==> src/rtl/apb_req_arbiter_pkg.sv <==
// Shared types and helpers for the APB requester arbiter.
// State encoding of the transfer sequencer and the timeout counter sizing rule.
package apb_arb_pkg;

  typedef enum logic [1:0] {
    IDLE   = 2'd0,
    SETUP  = 2'd1,
    ACCESS = 2'd2
  } state_e;

  // Counter must hold TIMEOUT itself; a zero TIMEOUT still needs a 1-bit vector.
  function automatic int cnt_width(input int timeout);
    return (timeout > 0) ? $clog2(timeout + 1) : 1;
  endfunction

endpackage

==> src/rtl/apb_req_arbiter_rr_arbiter.sv <==
// Round-robin pick among NREQ requests; combinational grant, 0-cycle latency.
// Pointer advances only when the caller accepts the grant, so pending requests never lose their turn.
module rr_arbiter
  import apb_arb_pkg::*;
#(
  parameter int NREQ = 2
) (
  input  logic                                      pclk,
  input  logic                                      presetn,
  input  logic [NREQ-1:0]                           req,
  input  logic                                      advance,
  output logic [NREQ-1:0]                           gnt_onehot,
  output logic [((NREQ > 1) ? $clog2(NREQ) : 1)-1:0] gnt_idx
);

  localparam int IW = (NREQ > 1) ? $clog2(NREQ) : 1;

  logic [IW-1:0] r_last;
  logic          w_hi_found;
  logic          w_lo_found;
  logic [IW-1:0] w_hi_idx;
  logic [IW-1:0] w_lo_idx;

  // Lowest set bit above the last grant wins; otherwise wrap to the lowest set bit overall.
  always_comb begin
    w_hi_found = 1'b0;
    w_lo_found = 1'b0;
    w_hi_idx   = '0;
    w_lo_idx   = '0;
    for (int i = NREQ - 1; i >= 0; i--) begin
      if (req[i]) begin
        w_lo_found = 1'b1;
        w_lo_idx   = IW'(i);
        if (i > int'(r_last)) begin
          w_hi_found = 1'b1;
          w_hi_idx   = IW'(i);
        end
      end
    end
  end

  assign gnt_idx    = w_hi_found ? w_hi_idx : w_lo_idx;
  assign gnt_onehot = w_lo_found ? (NREQ'(1) << gnt_idx) : '0;

  // Reset value NREQ-1 makes requester 0 the first winner.
  always_ff @(posedge pclk or negedge presetn) begin
    if (!presetn) begin
      r_last <= IW'(NREQ - 1);
    end else if (advance && w_lo_found) begin
      r_last <= gnt_idx;
    end
  end

endmodule

==> src/rtl/apb_req_arbiter.sv <==
// APB master shared by NREQ requesters: accept at T, psel T+1, penable T+2, response >= T+3.
// Requests are held off (req_ready low) for the whole transfer; a pready timeout ends hung transfers.
module apb_req_arbiter
  import apb_arb_pkg::*;
#(
  parameter int NREQ    = 2,
  parameter int AW      = 2,
  parameter int DW      = 8,
  parameter int TIMEOUT = 16
) (
  input  logic               pclk,
  input  logic               presetn,
  input  logic [NREQ-1:0]    req_valid,
  input  logic [NREQ-1:0]    req_write,
  input  logic [NREQ*AW-1:0] req_addr,
  input  logic [NREQ*DW-1:0] req_wdata,
  output logic [NREQ-1:0]    req_ready,
  output logic [NREQ-1:0]    rsp_valid,
  output logic [DW-1:0]      rsp_rdata,
  output logic               rsp_err,
  output logic               psel,
  output logic               penable,
  output logic               pwrite,
  output logic [AW-1:0]      paddr,
  output logic [DW-1:0]      pwdata,
  input  logic [DW-1:0]      prdata,
  input  logic               pready
);

  localparam int IW    = (NREQ > 1) ? $clog2(NREQ) : 1;
  localparam int CNTW  = cnt_width(TIMEOUT);

  state_e          r_state;
  logic [IW-1:0]   r_gnt_idx;
  logic [CNTW-1:0] r_cnt;
  logic            r_psel;
  logic            r_penable;
  logic            r_pwrite;
  logic [AW-1:0]   r_paddr;
  logic [DW-1:0]   r_pwdata;
  logic [NREQ-1:0] r_rsp_valid;
  logic [DW-1:0]   r_rsp_rdata;
  logic            r_rsp_err;

  logic [NREQ-1:0] w_gnt_onehot;
  logic [IW-1:0]   w_gnt_idx;
  logic            w_accept;
  logic            w_timeout;
  logic [AW-1:0]   w_sel_addr;
  logic [DW-1:0]   w_sel_wdata;

  // Gated by presetn so req_ready is also low while reset is held.
  assign w_accept  = (r_state == IDLE) && (|req_valid) && presetn;
  assign req_ready = w_accept ? w_gnt_onehot : '0;

  assign w_sel_addr  = req_addr[w_gnt_idx*AW +: AW];
  assign w_sel_wdata = req_wdata[w_gnt_idx*DW +: DW];

  // pready on the final counted cycle takes priority over the timeout.
  assign w_timeout = (TIMEOUT > 0) && !pready && (r_cnt == CNTW'(TIMEOUT));

  rr_arbiter #(
    .NREQ (NREQ)
  ) u_rr (
    .pclk       (pclk),
    .presetn    (presetn),
    .req        (req_valid),
    .advance    (w_accept),
    .gnt_onehot (w_gnt_onehot),
    .gnt_idx    (w_gnt_idx)
  );

  always_ff @(posedge pclk or negedge presetn) begin
    if (!presetn) begin
      r_state     <= IDLE;
      r_gnt_idx   <= '0;
      r_cnt       <= '0;
      r_psel      <= 1'b0;
      r_penable   <= 1'b0;
      r_pwrite    <= 1'b0;
      r_paddr     <= '0;
      r_pwdata    <= '0;
      r_rsp_valid <= '0;
      r_rsp_rdata <= '0;
      r_rsp_err   <= 1'b0;
    end else begin
      r_rsp_valid <= '0;
      r_rsp_rdata <= '0;
      r_rsp_err   <= 1'b0;
      case (r_state)
        IDLE: begin
          if (|req_valid) begin
            r_gnt_idx <= w_gnt_idx;
            r_pwrite  <= req_write[w_gnt_idx];
            r_paddr   <= w_sel_addr;
            r_pwdata  <= w_sel_wdata;
            r_psel    <= 1'b1;
            r_state   <= SETUP;
          end
        end
        SETUP: begin
          r_penable <= 1'b1;
          r_cnt     <= CNTW'(1);
          r_state   <= ACCESS;
        end
        ACCESS: begin
          if (pready) begin
            r_rsp_valid <= NREQ'(1) << r_gnt_idx;
            r_rsp_rdata <= r_pwrite ? '0 : prdata;
            r_psel      <= 1'b0;
            r_penable   <= 1'b0;
            r_state     <= IDLE;
          end else if (w_timeout) begin
            r_rsp_valid <= NREQ'(1) << r_gnt_idx;
            r_rsp_err   <= 1'b1;
            r_psel      <= 1'b0;
            r_penable   <= 1'b0;
            r_state     <= IDLE;
          end else if (TIMEOUT > 0) begin
            r_cnt <= r_cnt + CNTW'(1);
          end
        end
        default: begin
          r_psel    <= 1'b0;
          r_penable <= 1'b0;
          r_state   <= IDLE;
        end
      endcase
    end
  end

  assign psel      = r_psel;
  assign penable   = r_penable;
  assign pwrite    = r_pwrite;
  assign paddr     = r_paddr;
  assign pwdata    = r_pwdata;
  assign rsp_valid = r_rsp_valid;
  assign rsp_rdata = r_rsp_rdata;
  assign rsp_err   = r_rsp_err;

endmodule

==> config.mk <==
export PLATFORM = asap7
export DESIGN_NAME = apb_req_arbiter
export DESIGN_NICKNAME = d
export VERILOG_FILES = /design/src/rtl/apb_req_arbiter_pkg.sv /design/src/rtl/apb_req_arbiter_rr_arbiter.sv /design/src/rtl/apb_req_arbiter.sv
export SDC_FILE = /design/constraint.sdc
export NUM_CORES = 1
export LEC_CHECK = 0
export ABC_AREA = 1
export BUFFER_PORTS_ARGS = -buffer_cell BUFx2_ASAP7_75t_R
export CAP_MARGIN = 30
export CORE_MARGIN = 2
export CORE_UTILIZATION = 46
export CORNER = TC
export DETAILED_ROUTE_END_ITERATION = 16
export PLACE_DENSITY = 0.8
export RECOVER_POWER = 100
export SLEW_MARGIN = 20
export SYNTH_ARGS = -nofsm -noshare
export SYNTH_HDL_FRONTEND = slang
export SYNTH_SLANG_ARGS = --single-unit
export TNS_END_PERCENT = 10
==> constraint.sdc <==
# times in ps, capacitances in fF
create_clock -name pclk -period 400 [get_ports pclk]
set_clock_uncertainty 5 [all_clocks]
set_input_delay 40 -clock pclk [delete_from_list [all_inputs] [get_ports pclk]]
set_output_delay 40 -clock pclk [all_outputs]
set_load 5 [all_outputs]
==> key figures, run 1 <==
Critical path
  • Critical path arrival: 296 ps
  • CP required: 355 ps
  • Critical path, cell by cell: NAND2x1 -> AO21x1 -> INVx4 -> NAND2x1 -> NOR2x2 -> BUFx2
  • CP Max Fanout: 6
  • Crit Reg-Reg Endpoint: pwdata[7]
  • Startpoint Class: register
  • Crit-path most repeated cell: NAND2x1
  • Delay of the slowest critical-path stage: 85 ps
  • Worst path slowest cell: DFFASRHQNx1
  • Reg2reg start: r_state[0]
  • Crit path kind: register to primary output
  • Endpoint type of the worst setup path: primary output
  • Worst-case reg-to-reg path depth: 7
  • Flop-to-flop setup slack: 72 ps
  • Family with the most delay on the worst path: flip-flops
  • Buf+Inv Stages, Crit Path: 2

Worst hold path
  • Hold endpoint: paddr[0]
  • Hold Crit Class: input pin to register
  • Hold Crit Start: req_addr[0]
  • Hold path cells: 3

Power and ir drop
  • Peak VDD IR: 3.50 mV
  • Pwr Density: 13,400 mW/mm2
  • Leak pwr: 22.1 nW

Route
  • Routed via count: 1,879
  • DR vias/cell: 5.48
  • DRT antenna net count: 0
  • Total wire length: 546 um
  • Initial DRC count: 24
  • Drt wl/cell: 1.59 um
  • Drt drc: 0
  • Pre-antenna DRT Iters: 2

Clocking
  • Worst-path clk slew: 32 ps
  • # resized after CTS: 0
  • TritonCTS clock tree: built
  • # clock sinks: 33
  • Post-CTS setup buffer count: 0
  • Root Driver: BUFx2
  • CTS HTree Levels: 2
  • Worst-Skew Late Latency: 51 ps
  • Clock Path Buffers: 2
  • CTS Buf Count: 5

STA
  • Final Max Tran Viols: 0
  • Slew @ Worst Pin: 141 ps
  • Final Hold Vio Count: 0
  • Setup TNS: 0 ps
  • Period minus WS final: 341 ps
  • Setup violations, final: 0
  • Highest attainable clock frequency: 2930 MHz
  • Slew headroom: 0.560
  • Final Worst Setup Slack: 59.2 ps
  • Fin crit share: 0.852
  • RSZ-0062 raised after global routing: no

Synth
  • Synth top area cells: DFFASRHQNx1 49%, NOR2x1 6.9%, OAI22x1 6.3%, OAI21x1 6.0%, INVx1 5.5%
  • Share of the synthesized area in the top cell type: 0.494
  • Ys async rst share: 1.00
  • Avg Cell Area, Syn: 0.147 um2
  • Synthesis-stage register bit count: 33
  • Register area share after synthesis: 0.494
  • Synth Warn #: 1
  • Synthesized cell area: 25.3 um2
  • Yosys top cell by area: DFFASRHQNx1
  • Ys flop type: DFFASRHQNx1
  • Post-synth cell types: 27
  • Gate Count Post-Synth: 172

Finish
  • Area delta synth->final: 35.6%
  • Nets: 325
  • ANT cells: 0
  • Most common cell after layout, fill and taps aside: BUFx2
  • Commonest cells after routing, fill and taps aside: 91 x BUFx2, 33 x DFFASRHQNx1, 33 x TIEHIx1
  • Layout cell share with drive strength beyond 1: 0.364
  • Fill cells: 287

GRT
  • Largest net degree at the start of global routing: 34
  • Grt total ovfl: 0
  • First-pass GRT wire length: 854 um
  • Number of global-route vias before repair: 1,752
  • Gr usage total: 0.0505

Floorplan
  • Ports: 61
  • Die height: 11.4 um
  • Num rows: 26
  • Die Width: 11.4 um
  • DIE AREA: 130 um2
  • Starting Density: 0.491
  • Core area: 51.6 um2

Placed design
  • Port Buf Inserts: 60
  • Gp weighted congestion: 0.515
  • Final HPWL DP: 429 um
  • Placement Setup Slack: 115 ps

Run
  • Max_cap viols: 0

Run status
  • Status: completed
## tightest hold or removal path: stages
cell,delay [ps]
BUFx2,16
AOI21x1,11
AOI22x1,9
## stage by stage
| stage | util | hold WS, ps | cells | area, um2 | total power (W) |
|---|---|---|---|---|---|
| 2_1_floorplan | - | 8.33 | 204 | 26.7 | 0.000353 |
| 3_3_place_gp | 0.621 | 52.3 | 312 | 32.0 | 0.000389 |
| 3_5_place_dp | 0.621 | 52.6 | 312 | 32.0 | 0.000391 |
| 4_1_cts | 0.659 | 0.0167 | 335 | 34.0 | 0.000460 |
| 5_1_grt | 0.666 | 0.174 | 343 | 34.4 | 0.000475 |
| 6_report | 0.666 | 1.89 | 343 | 34.4 | 0.000460 |
## power by group
part	internal (W)	leakage, nW	switching [W]	total [W]
combinational	0.0000822	15.8	0.000150	0.000233
sequential	0.000127	5.30	0.0000310	0.000158
clock	0.0000360	1.02	0.0000328	0.0000687
total	0.000246	22.1	0.000214	0.000460
## logic make-up after synthesis
logic type / Yosys count / share of synthesized area
other: 1 / 0.00173
AO/OA/AOI/OAI: 40 / 0.191
flip-flops: 33 / 0.494
buffers and inverters: 42 / 0.0973
AND/OR/NAND/NOR: 56 / 0.216
## state kept, by name (all words and copies together) (netlist names)
name and cells:
pwdata 8, rsp_rdata 8, r_cnt 5, paddr 2
r_state 2, rsp_valid 2, penable 1, psel 1
pwrite 1, r_gnt_idx 1, rsp_err 1, u_rr.r_last 1
## cells in the mapped netlist (2+ instances only)
master and number:
AND3x1 9, AO21x1 4, AOI21x1 7, BUFx2 2
DFFASRHQNx1 33, INVx1 32, INVx4 2, NAND2x1 16
NAND2x2 5, NOR2x1 20, NOR2x2 2, OA21x2 3
OAI21x1 13, OAI22x1 11
## worst max path at each step
| stage | startpoint | to | cells after the start |
|---|---|---|---|
| after global routing | r_state[0] | req_ready[0] | 6 |
| after detailed placement | r_state[0] | pwrite | 6 |
| after global placement | r_state[0] | pwdata[7] | 6 |
| after CTS | r_state[0] | req_ready[0] | 6 |
| final | r_state[0] | req_ready[0] | 6 |
| after floorplan | r_state[0] | req_ready[1] | 6 |
## layout make-up
cell class	instances	area [um2]	area share
Multi-Input combinational cell	96	10.1	0.295
Tap cell	52	1.52	0.0441
Inverter	36	1.71	0.0497
Sequential cell	33	12.5	0.364
Clock buffer	8	0.846	0.0246
Timing Repair Buffer	85	6.20	0.180
Tie cell	33	1.44	0.0420
## timing repair
| action | in CTS | in global routing |
|---|---|---|
| hold endpoints to repair | 15 | 6 |
| endpoints found under the setup margin | 0 | 0 |
| hold buffers | 15 | 8 |
## routing by layer
metal	GRT usage	wire length (um)	vias to the layer above
M3	0.0933	257	129
M2	0.103	194	969
M5	0.0288	43	0
M7	0	0	-
M4	0.0236	51	41
M6	0	0	0
M1	-	-	740
Power figures use the tool's default switching activity.
==> inputs of run 2 (changes only) <==
==> constraint.sdc (replaced) <==
# times in ps, capacitances in fF
create_clock -name pclk -period 400 [get_ports pclk]
set_clock_uncertainty 5 [all_clocks]
set_input_delay 80 -clock pclk [delete_from_list [all_inputs] [get_ports pclk]]
set_output_delay 80 -clock pclk [all_outputs]
set_load 5 [all_outputs]
==> run 2 against run 1 <==
Worst setup slack got worse by 37 ps; combinational power fell by 3%; core utilization fell by 3.6 points; sequential share of layout area rose by 2.1 points; clock power fell by 22%; sequential cell count did not move; sequential power barely moved; first-iteration DRC count rose by 110%.
==> key figures, run 2 (synthesis results as in run 1) <==
Route
  • DR WL M3: 228 um
  • Wire length on M4: 41 um
  • Routed M2 length: 193 um
  • Drt wl/cell: 1.62 um
  • Total wire length: 518 um
  • Routed via count: 1,773
  • Initial DRC count: 50
  • DR vias/cell: 5.54
  • Drt drc: 0
  • Pre-antenna DRT Iters: 2
  • DRT antenna net count: 0

Finish
  • Nets: 303
  • Area delta synth->final: 28.3%
  • Layout cell share with drive strength beyond 1: 0.306
  • ANT cells: 0
  • Commonest cells after routing, fill and taps aside: 69 x BUFx2, 33 x INVx1, 33 x DFFASRHQNx1, 33 x TIEHIx1, 20 x NOR2x1
  • Most common cell after layout, fill and taps aside: BUFx2

Critical path
  • CP Depth: 6
  • Worst-case reg-to-reg path depth: 6
  • Endpoint type of the worst setup path: primary output
  • CP Max Fanout: 6
  • Critical path, cell by cell: NAND2x1 -> AO21x1 -> INVx4 -> NAND2x1 -> NOR2x2 -> BUFx2
  • Buf+Inv Stages, Crit Path: 2
  • Worst path slowest cell: DFFASRHQNx1
  • Crit path kind: register to primary output
  • Flop-to-flop setup slack: 93 ps
  • Critical path arrival: 293 ps
  • CP required: 315 ps
  • Delay of the slowest critical-path stage: 84 ps
  • Crit-path most repeated cell: NAND2x1
  • Family with the most delay on the worst path: flip-flops
  • Startpoint Class: register

STA
  • Highest attainable clock frequency: 2650 MHz
  • Period minus WS final: 378 ps
  • Final Hold Vio Count: 0
  • Final Worst Setup Slack: 22.3 ps
  • Setup TNS: 0 ps
  • Setup violations, final: 0
  • Fin crit share: 0.944
  • RSZ-0062 raised after global routing: no
  • Slew @ Worst Pin: 139 ps
  • Slew headroom: 0.565
  • Final Max Tran Viols: 0

Power and ir drop
  • Leak pwr: 20.2 nW
  • Peak VDD IR: 3.26 mV
  • Pwr Density: 13,400 mW/mm2

Placed design
  • Final HPWL DP: 432 um
  • Placement Setup Slack: 71.4 ps
  • Port Buf Inserts: 60
  • Gp weighted congestion: 0.518

GRT
  • Number of global-route vias before repair: 1,756
  • Grt total ovfl: 0
  • First-pass GRT wire length: 858 um
  • Largest net degree at the start of global routing: 34
  • Gr usage total: 0.0504

Floorplan
  • Die height: 11.4 um
  • Die Width: 11.4 um
  • DIE AREA: 130 um2
  • Core area: 51.6 um2
  • Starting Density: 0.491
  • Ports: 61
  • Num rows: 26

Run status
  • Status: completed

Clocking
  • Post-CTS setup buffer count: 0
  • Worst-path clk slew: 29 ps
  • # resized after CTS: 0
  • # clock sinks: 33
  • Worst-Skew Late Latency: 49 ps
  • CTS HTree Levels: 2
  • TritonCTS clock tree: built
  • Root Driver: BUFx2
  • CTS Buf Count: 5
  • Post-CTS Hold Fix Bufs: 0
  • Clock Path Buffers: 2

Worst hold path
  • Hold path cells: 2
  • Hold Crit Class: input pin to register

Run
  • Max_cap viols: 0
-- run 2: cell count changes in the layout (fill, tap and decap cells not counted) --
cell | previous run | this run
INVx2 | 1 | 0
BUFx2 | 91 | 69
BUFx10 | 2 | 0
INVx1 | 32 | 33
BUFx8 | 0 | 1
-- run 2: area by class of cell --
class                           count  area [um2]
Timing Repair Buffer               63        4.59
Clock buffer                        7       0.612
Tap cell                           52        1.52
Inverter                           36        1.69
Sequential cell                    33        12.5
Multi-Input combinational cell     96        10.1
Tie cell                           33        1.44
Fill cell                         291        19.1
-- run 2: power breakdown --
part           switching, W  leakage, nW  internal [W]
registers         0.0000308         5.30      0.000127
clock network     0.0000299        0.648     0.0000235
logic              0.000148         14.3     0.0000769
total              0.000209         20.2      0.000228
-- run 2: worst paths after layout --
| check | startpoint | end |
|---|---|---|
| max | r_state[0] | req_ready[0] |
| min | prdata[1] | rsp_rdata[1] |
| max reg2reg | r_state[0] | pwdata[3] |
| min reg2reg | psel | psel |
| max in group asynchronous | presetn | u_rr.r_last |
| min in group asynchronous | presetn | pwdata[5] |
-- run 2: metrics by stage --
| stage | utilization | cell area (um2) | hold slack (ps) | cells | total power [W] |
|---|---|---|---|---|---|
| 2_1_floorplan | - | 26.7 | 48.3 | 204 | 0.000353 |
| 5_1_grt | 0.630 | 32.5 | 31.7 | 320 | 0.000456 |
| 3_5_place_dp | 0.623 | 32.1 | 52.9 | 313 | 0.000392 |
| 3_3_place_gp | 0.623 | 32.1 | 52.5 | 313 | 0.000391 |
| 6_report | 0.630 | 32.5 | 36.5 | 320 | 0.000437 |
| 4_1_cts | 0.635 | 32.7 | 35.2 | 320 | 0.000445 |
-- run 2: metal layers --
| metal | global-route usage | vias up | share of wire |
|---|---|---|---|
| M4 | 0.0212 | 39 | 0.079 |
| M2 | 0.105 | 931 | 0.37 |
| M7 | 0 | - | 0 |
| M3 | 0.0896 | 108 | 0.44 |
| M6 | 0 | 0 | 0 |
| M1 | - | 695 | - |
| M5 | 0.0331 | 0 | 0.10 |
==> inputs of run 3 (changes only) <==
--- a/config.mk
+++ b/config.mk
@@ -5,14 +5,13 @@
 export SDC_FILE = /design/constraint.sdc
 export NUM_CORES = 1
 export LEC_CHECK = 0
-export ABC_AREA = 1
 export BUFFER_PORTS_ARGS = -buffer_cell BUFx2_ASAP7_75t_R
 export CAP_MARGIN = 30
 export CORE_MARGIN = 2
 export CORE_UTILIZATION = 46
 export CORNER = TC
 export DETAILED_ROUTE_END_ITERATION = 16
-export PLACE_DENSITY = 0.8
+export PLACE_DENSITY = 0.81
 export RECOVER_POWER = 100
 export SLEW_MARGIN = 20
 export SYNTH_ARGS = -nofsm -noshare
==> run 3 against run 2 <==
Sequential cell count stayed put; via count rose by 3.8%; worst setup slack gained 13 ps; cell area fell by 2.6%; core utilization decreased by 0.26 points.
==> key figures, run 3 <==
Critical path
  • Reg2reg start: r_state[1]
  • Critical path, cell by cell: OA21x2 -> NAND2x1 -> INVx3 -> AND3x2 -> BUFx2
  • Delay of the slowest critical-path stage: 81 ps
  • Crit Reg-Reg Endpoint: rsp_rdata[7]
  • Endpoint type of the worst setup path: primary output
  • Family with the most delay on the worst path: flip-flops
  • Startpoint Class: register
  • CP required: 315 ps
  • Buf+Inv Stages, Crit Path: 2
  • Worst path slowest cell: DFFASRHQNx1
  • CP Max Fanout: 13
  • Critical path arrival: 280 ps
  • Crit path kind: register to primary output
  • Flop-to-flop setup slack: 136 ps
  • Worst-case reg-to-reg path depth: 5

Floorplan
  • Die Width: 11.3 um
  • Ports: 61
  • DIE AREA: 127 um2
  • Num rows: 26
  • Die height: 11.3 um
  • Core area: 50.4 um2
  • Starting Density: 0.480

Finish
  • Multi-input gate area in the final layout: 9.30 um2
  • Layout cell share with drive strength beyond 1: 0.436
  • ANT cells: 0
  • Sequential cell area: 12.5 um2
  • Non-Filler Instances: 318
  • Area delta synth->final: 30.8%
  • Commonest cells after routing, fill and taps aside: 68 x BUFx2, 33 x DFFASRHQNx1, 33 x TIEHIx1
  • Nets: 300
  • Fill cells: 295
  • Most common cell after layout, fill and taps aside: BUFx2

Clocking
  • Worst-Skew Late Latency: 52 ps
  • Root Driver: BUFx2
  • CTS Buf Count: 5
  • Clock Path Buffers: 2
  • TritonCTS clock tree: built
  • Post-CTS setup buffer count: 0
  • Worst-path clk slew: 33 ps
  • CTS HTree Levels: 2
  • # resized after CTS: 0
  • # clock sinks: 33
  • Post-CTS Hold Fix Bufs: 0

Route
  • DR WL M3: 219 um
  • Pre-antenna DRT Iters: 3
  • Routed M2 length: 185 um
  • Drt drc: 0
  • Routed via count: 1,840
  • Wire length on M4: 80 um
  • DRT antenna net count: 0
  • Total wire length: 513 um
  • DR vias/cell: 5.79
  • Initial DRC count: 52
  • Drt wl/cell: 1.61 um

GRT
  • Grt total ovfl: 0
  • Largest net degree at the start of global routing: 35
  • Number of global-route vias before repair: 1,655
  • Gr usage total: 0.0492
  • First-pass GRT wire length: 798 um

Placed design
  • Port Buf Inserts: 60
  • Final HPWL DP: 428 um
  • Placement Setup Slack: 65.1 ps
  • Dpl cells: 310
  • Gp weighted congestion: 0.535

STA
  • Fin crit share: 0.912
  • Final Max Tran Viols: 0
  • Period minus WS final: 365 ps
  • Setup violations, final: 0
  • Highest attainable clock frequency: 2740 MHz
  • Setup TNS: 0 ps
  • Slew headroom: 0.533
  • Final Hold Vio Count: 0
  • Final Worst Setup Slack: 35.2 ps
  • RSZ-0062 raised after global routing: no
  • Slew @ Worst Pin: 149 ps

Synth
  • Commonest cells in the netlist: 33 x DFFASRHQNx1, 30 x INVx1, 25 x AO21x1, 15 x OA211x2, 13 x OA21x2
  • Yosys top cell by area: DFFASRHQNx1
  • Post-synth cell types: 26
  • Ys async rst share: 1.00
  • Synthesis-stage register bit count: 33
  • Synth top area cells: DFFASRHQNx1 52%, AO21x1 9.0%, OA211x2 7.2%, OA21x2 5.5%, INVx1 5.4%
  • Gate Count Post-Synth: 170
  • Synthesized cell area: 24.2 um2
  • Most frequent cell after synthesis: DFFASRHQNx1
  • Ys flop type: DFFASRHQNx1
  • Register area share after synthesis: 0.517
  • Avg Cell Area, Syn: 0.142 um2
  • Synth Warn #: 1
  • Share of the synthesized area in the top cell type: 0.517

Worst hold path
  • Hold Crit Start: prdata[4]
  • Hold endpoint: rsp_rdata[4]
  • Hold Crit Class: input pin to register
  • Hold path cells: 2

Run status
  • Status: completed

Power and ir drop
  • Leak pwr: 21.3 nW
  • Pwr Density: 13,700 mW/mm2
  • Peak VDD IR: 2.71 mV

Run
  • Max_cap viols: 0
## run 3: cell types whose count changed in the layout (fill, tap and decap cells not counted), sizes merged, moves of 9 or more
cell   change
AO21      +20
NOR2      -20
NAND2     -17
OA211     +15
OAI22     -11
OA21      +10
AND2       +9
OAI21      -9
## run 3: layout make-up
class / count / share of cell area
repair buffers: 64 / 0.148
clock inverters: 2 / 0.00461
clock buffers: 6 / 0.0180
well taps: 52 / 0.0479
inverters: 33 / 0.0470
tie cells: 33 / 0.0456
multi-input cells: 95 / 0.294
flip-flops and latches: 33 / 0.395
## run 3: metrics by stage
stage | area (um2) | total power [W] | hold slack [ps] | utilization
4_1_cts | 31.9 | 0.000441 | 34.8 | 0.633
6_report | 31.7 | 0.000435 | 36.8 | 0.628
2_1_floorplan | 25.6 | 0.000337 | 48.3 | -
3_5_place_dp | 31.2 | 0.000384 | 52.0 | 0.619
3_3_place_gp | 31.2 | 0.000381 | 51.6 | 0.619
5_1_grt | 31.7 | 0.000452 | 30.9 | 0.628
## run 3: cell families (layout without fill, tap and decap cells)
group                  Yosys count  count (layout)  share of synthesized area
buffers and inverters           41             105                     0.0892
other                            1              33                    0.00181
flip-flops                      33              33                      0.517
AND/OR/NAND/NOR                 34              34                      0.134
AO/OA/AOI/OAI                   61              61                      0.258
## run 3: worst max path at each step
stage	cells past startpoint	endpoint	from
after floorplan	4	req_ready[0]	req_valid[0]
after global placement	6	req_ready[1]	req_valid[1]
after detailed placement	6	req_ready[1]	req_valid[1]
after CTS	5	req_ready[1]	r_state[0]
after global routing	5	req_ready[1]	r_state[0]
final	5	req_ready[1]	r_state[0]
## run 3: report_power, final
part / total [W] / leakage, nW / internal (W) / switching [W]
registers: 0.000153 / 5.45 / 0.000130 / 0.0000231
clock network: 0.0000591 / 0.801 / 0.0000252 / 0.0000339
logic: 0.000222 / 15.1 / 0.0000944 / 0.000128
total: 0.000435 / 21.3 / 0.000250 / 0.000185
## run 3: worst reg2reg max path, stage delays in order, from the launching register on
cell         delay [ps]
DFFASRHQNx1          60
BUFx2                42
INVx1                28
AND2x2               36
AND3x1               48
AND2x2               30
## run 3: layer usage
metal  track usage  share of wire  vias up
M7               0              0        -
M6               0              0        0
M5          0.0175          0.055        0
M4          0.0369           0.16       30
M3          0.0894           0.43      142
M2          0.0992           0.36      947
M1               -              -      721
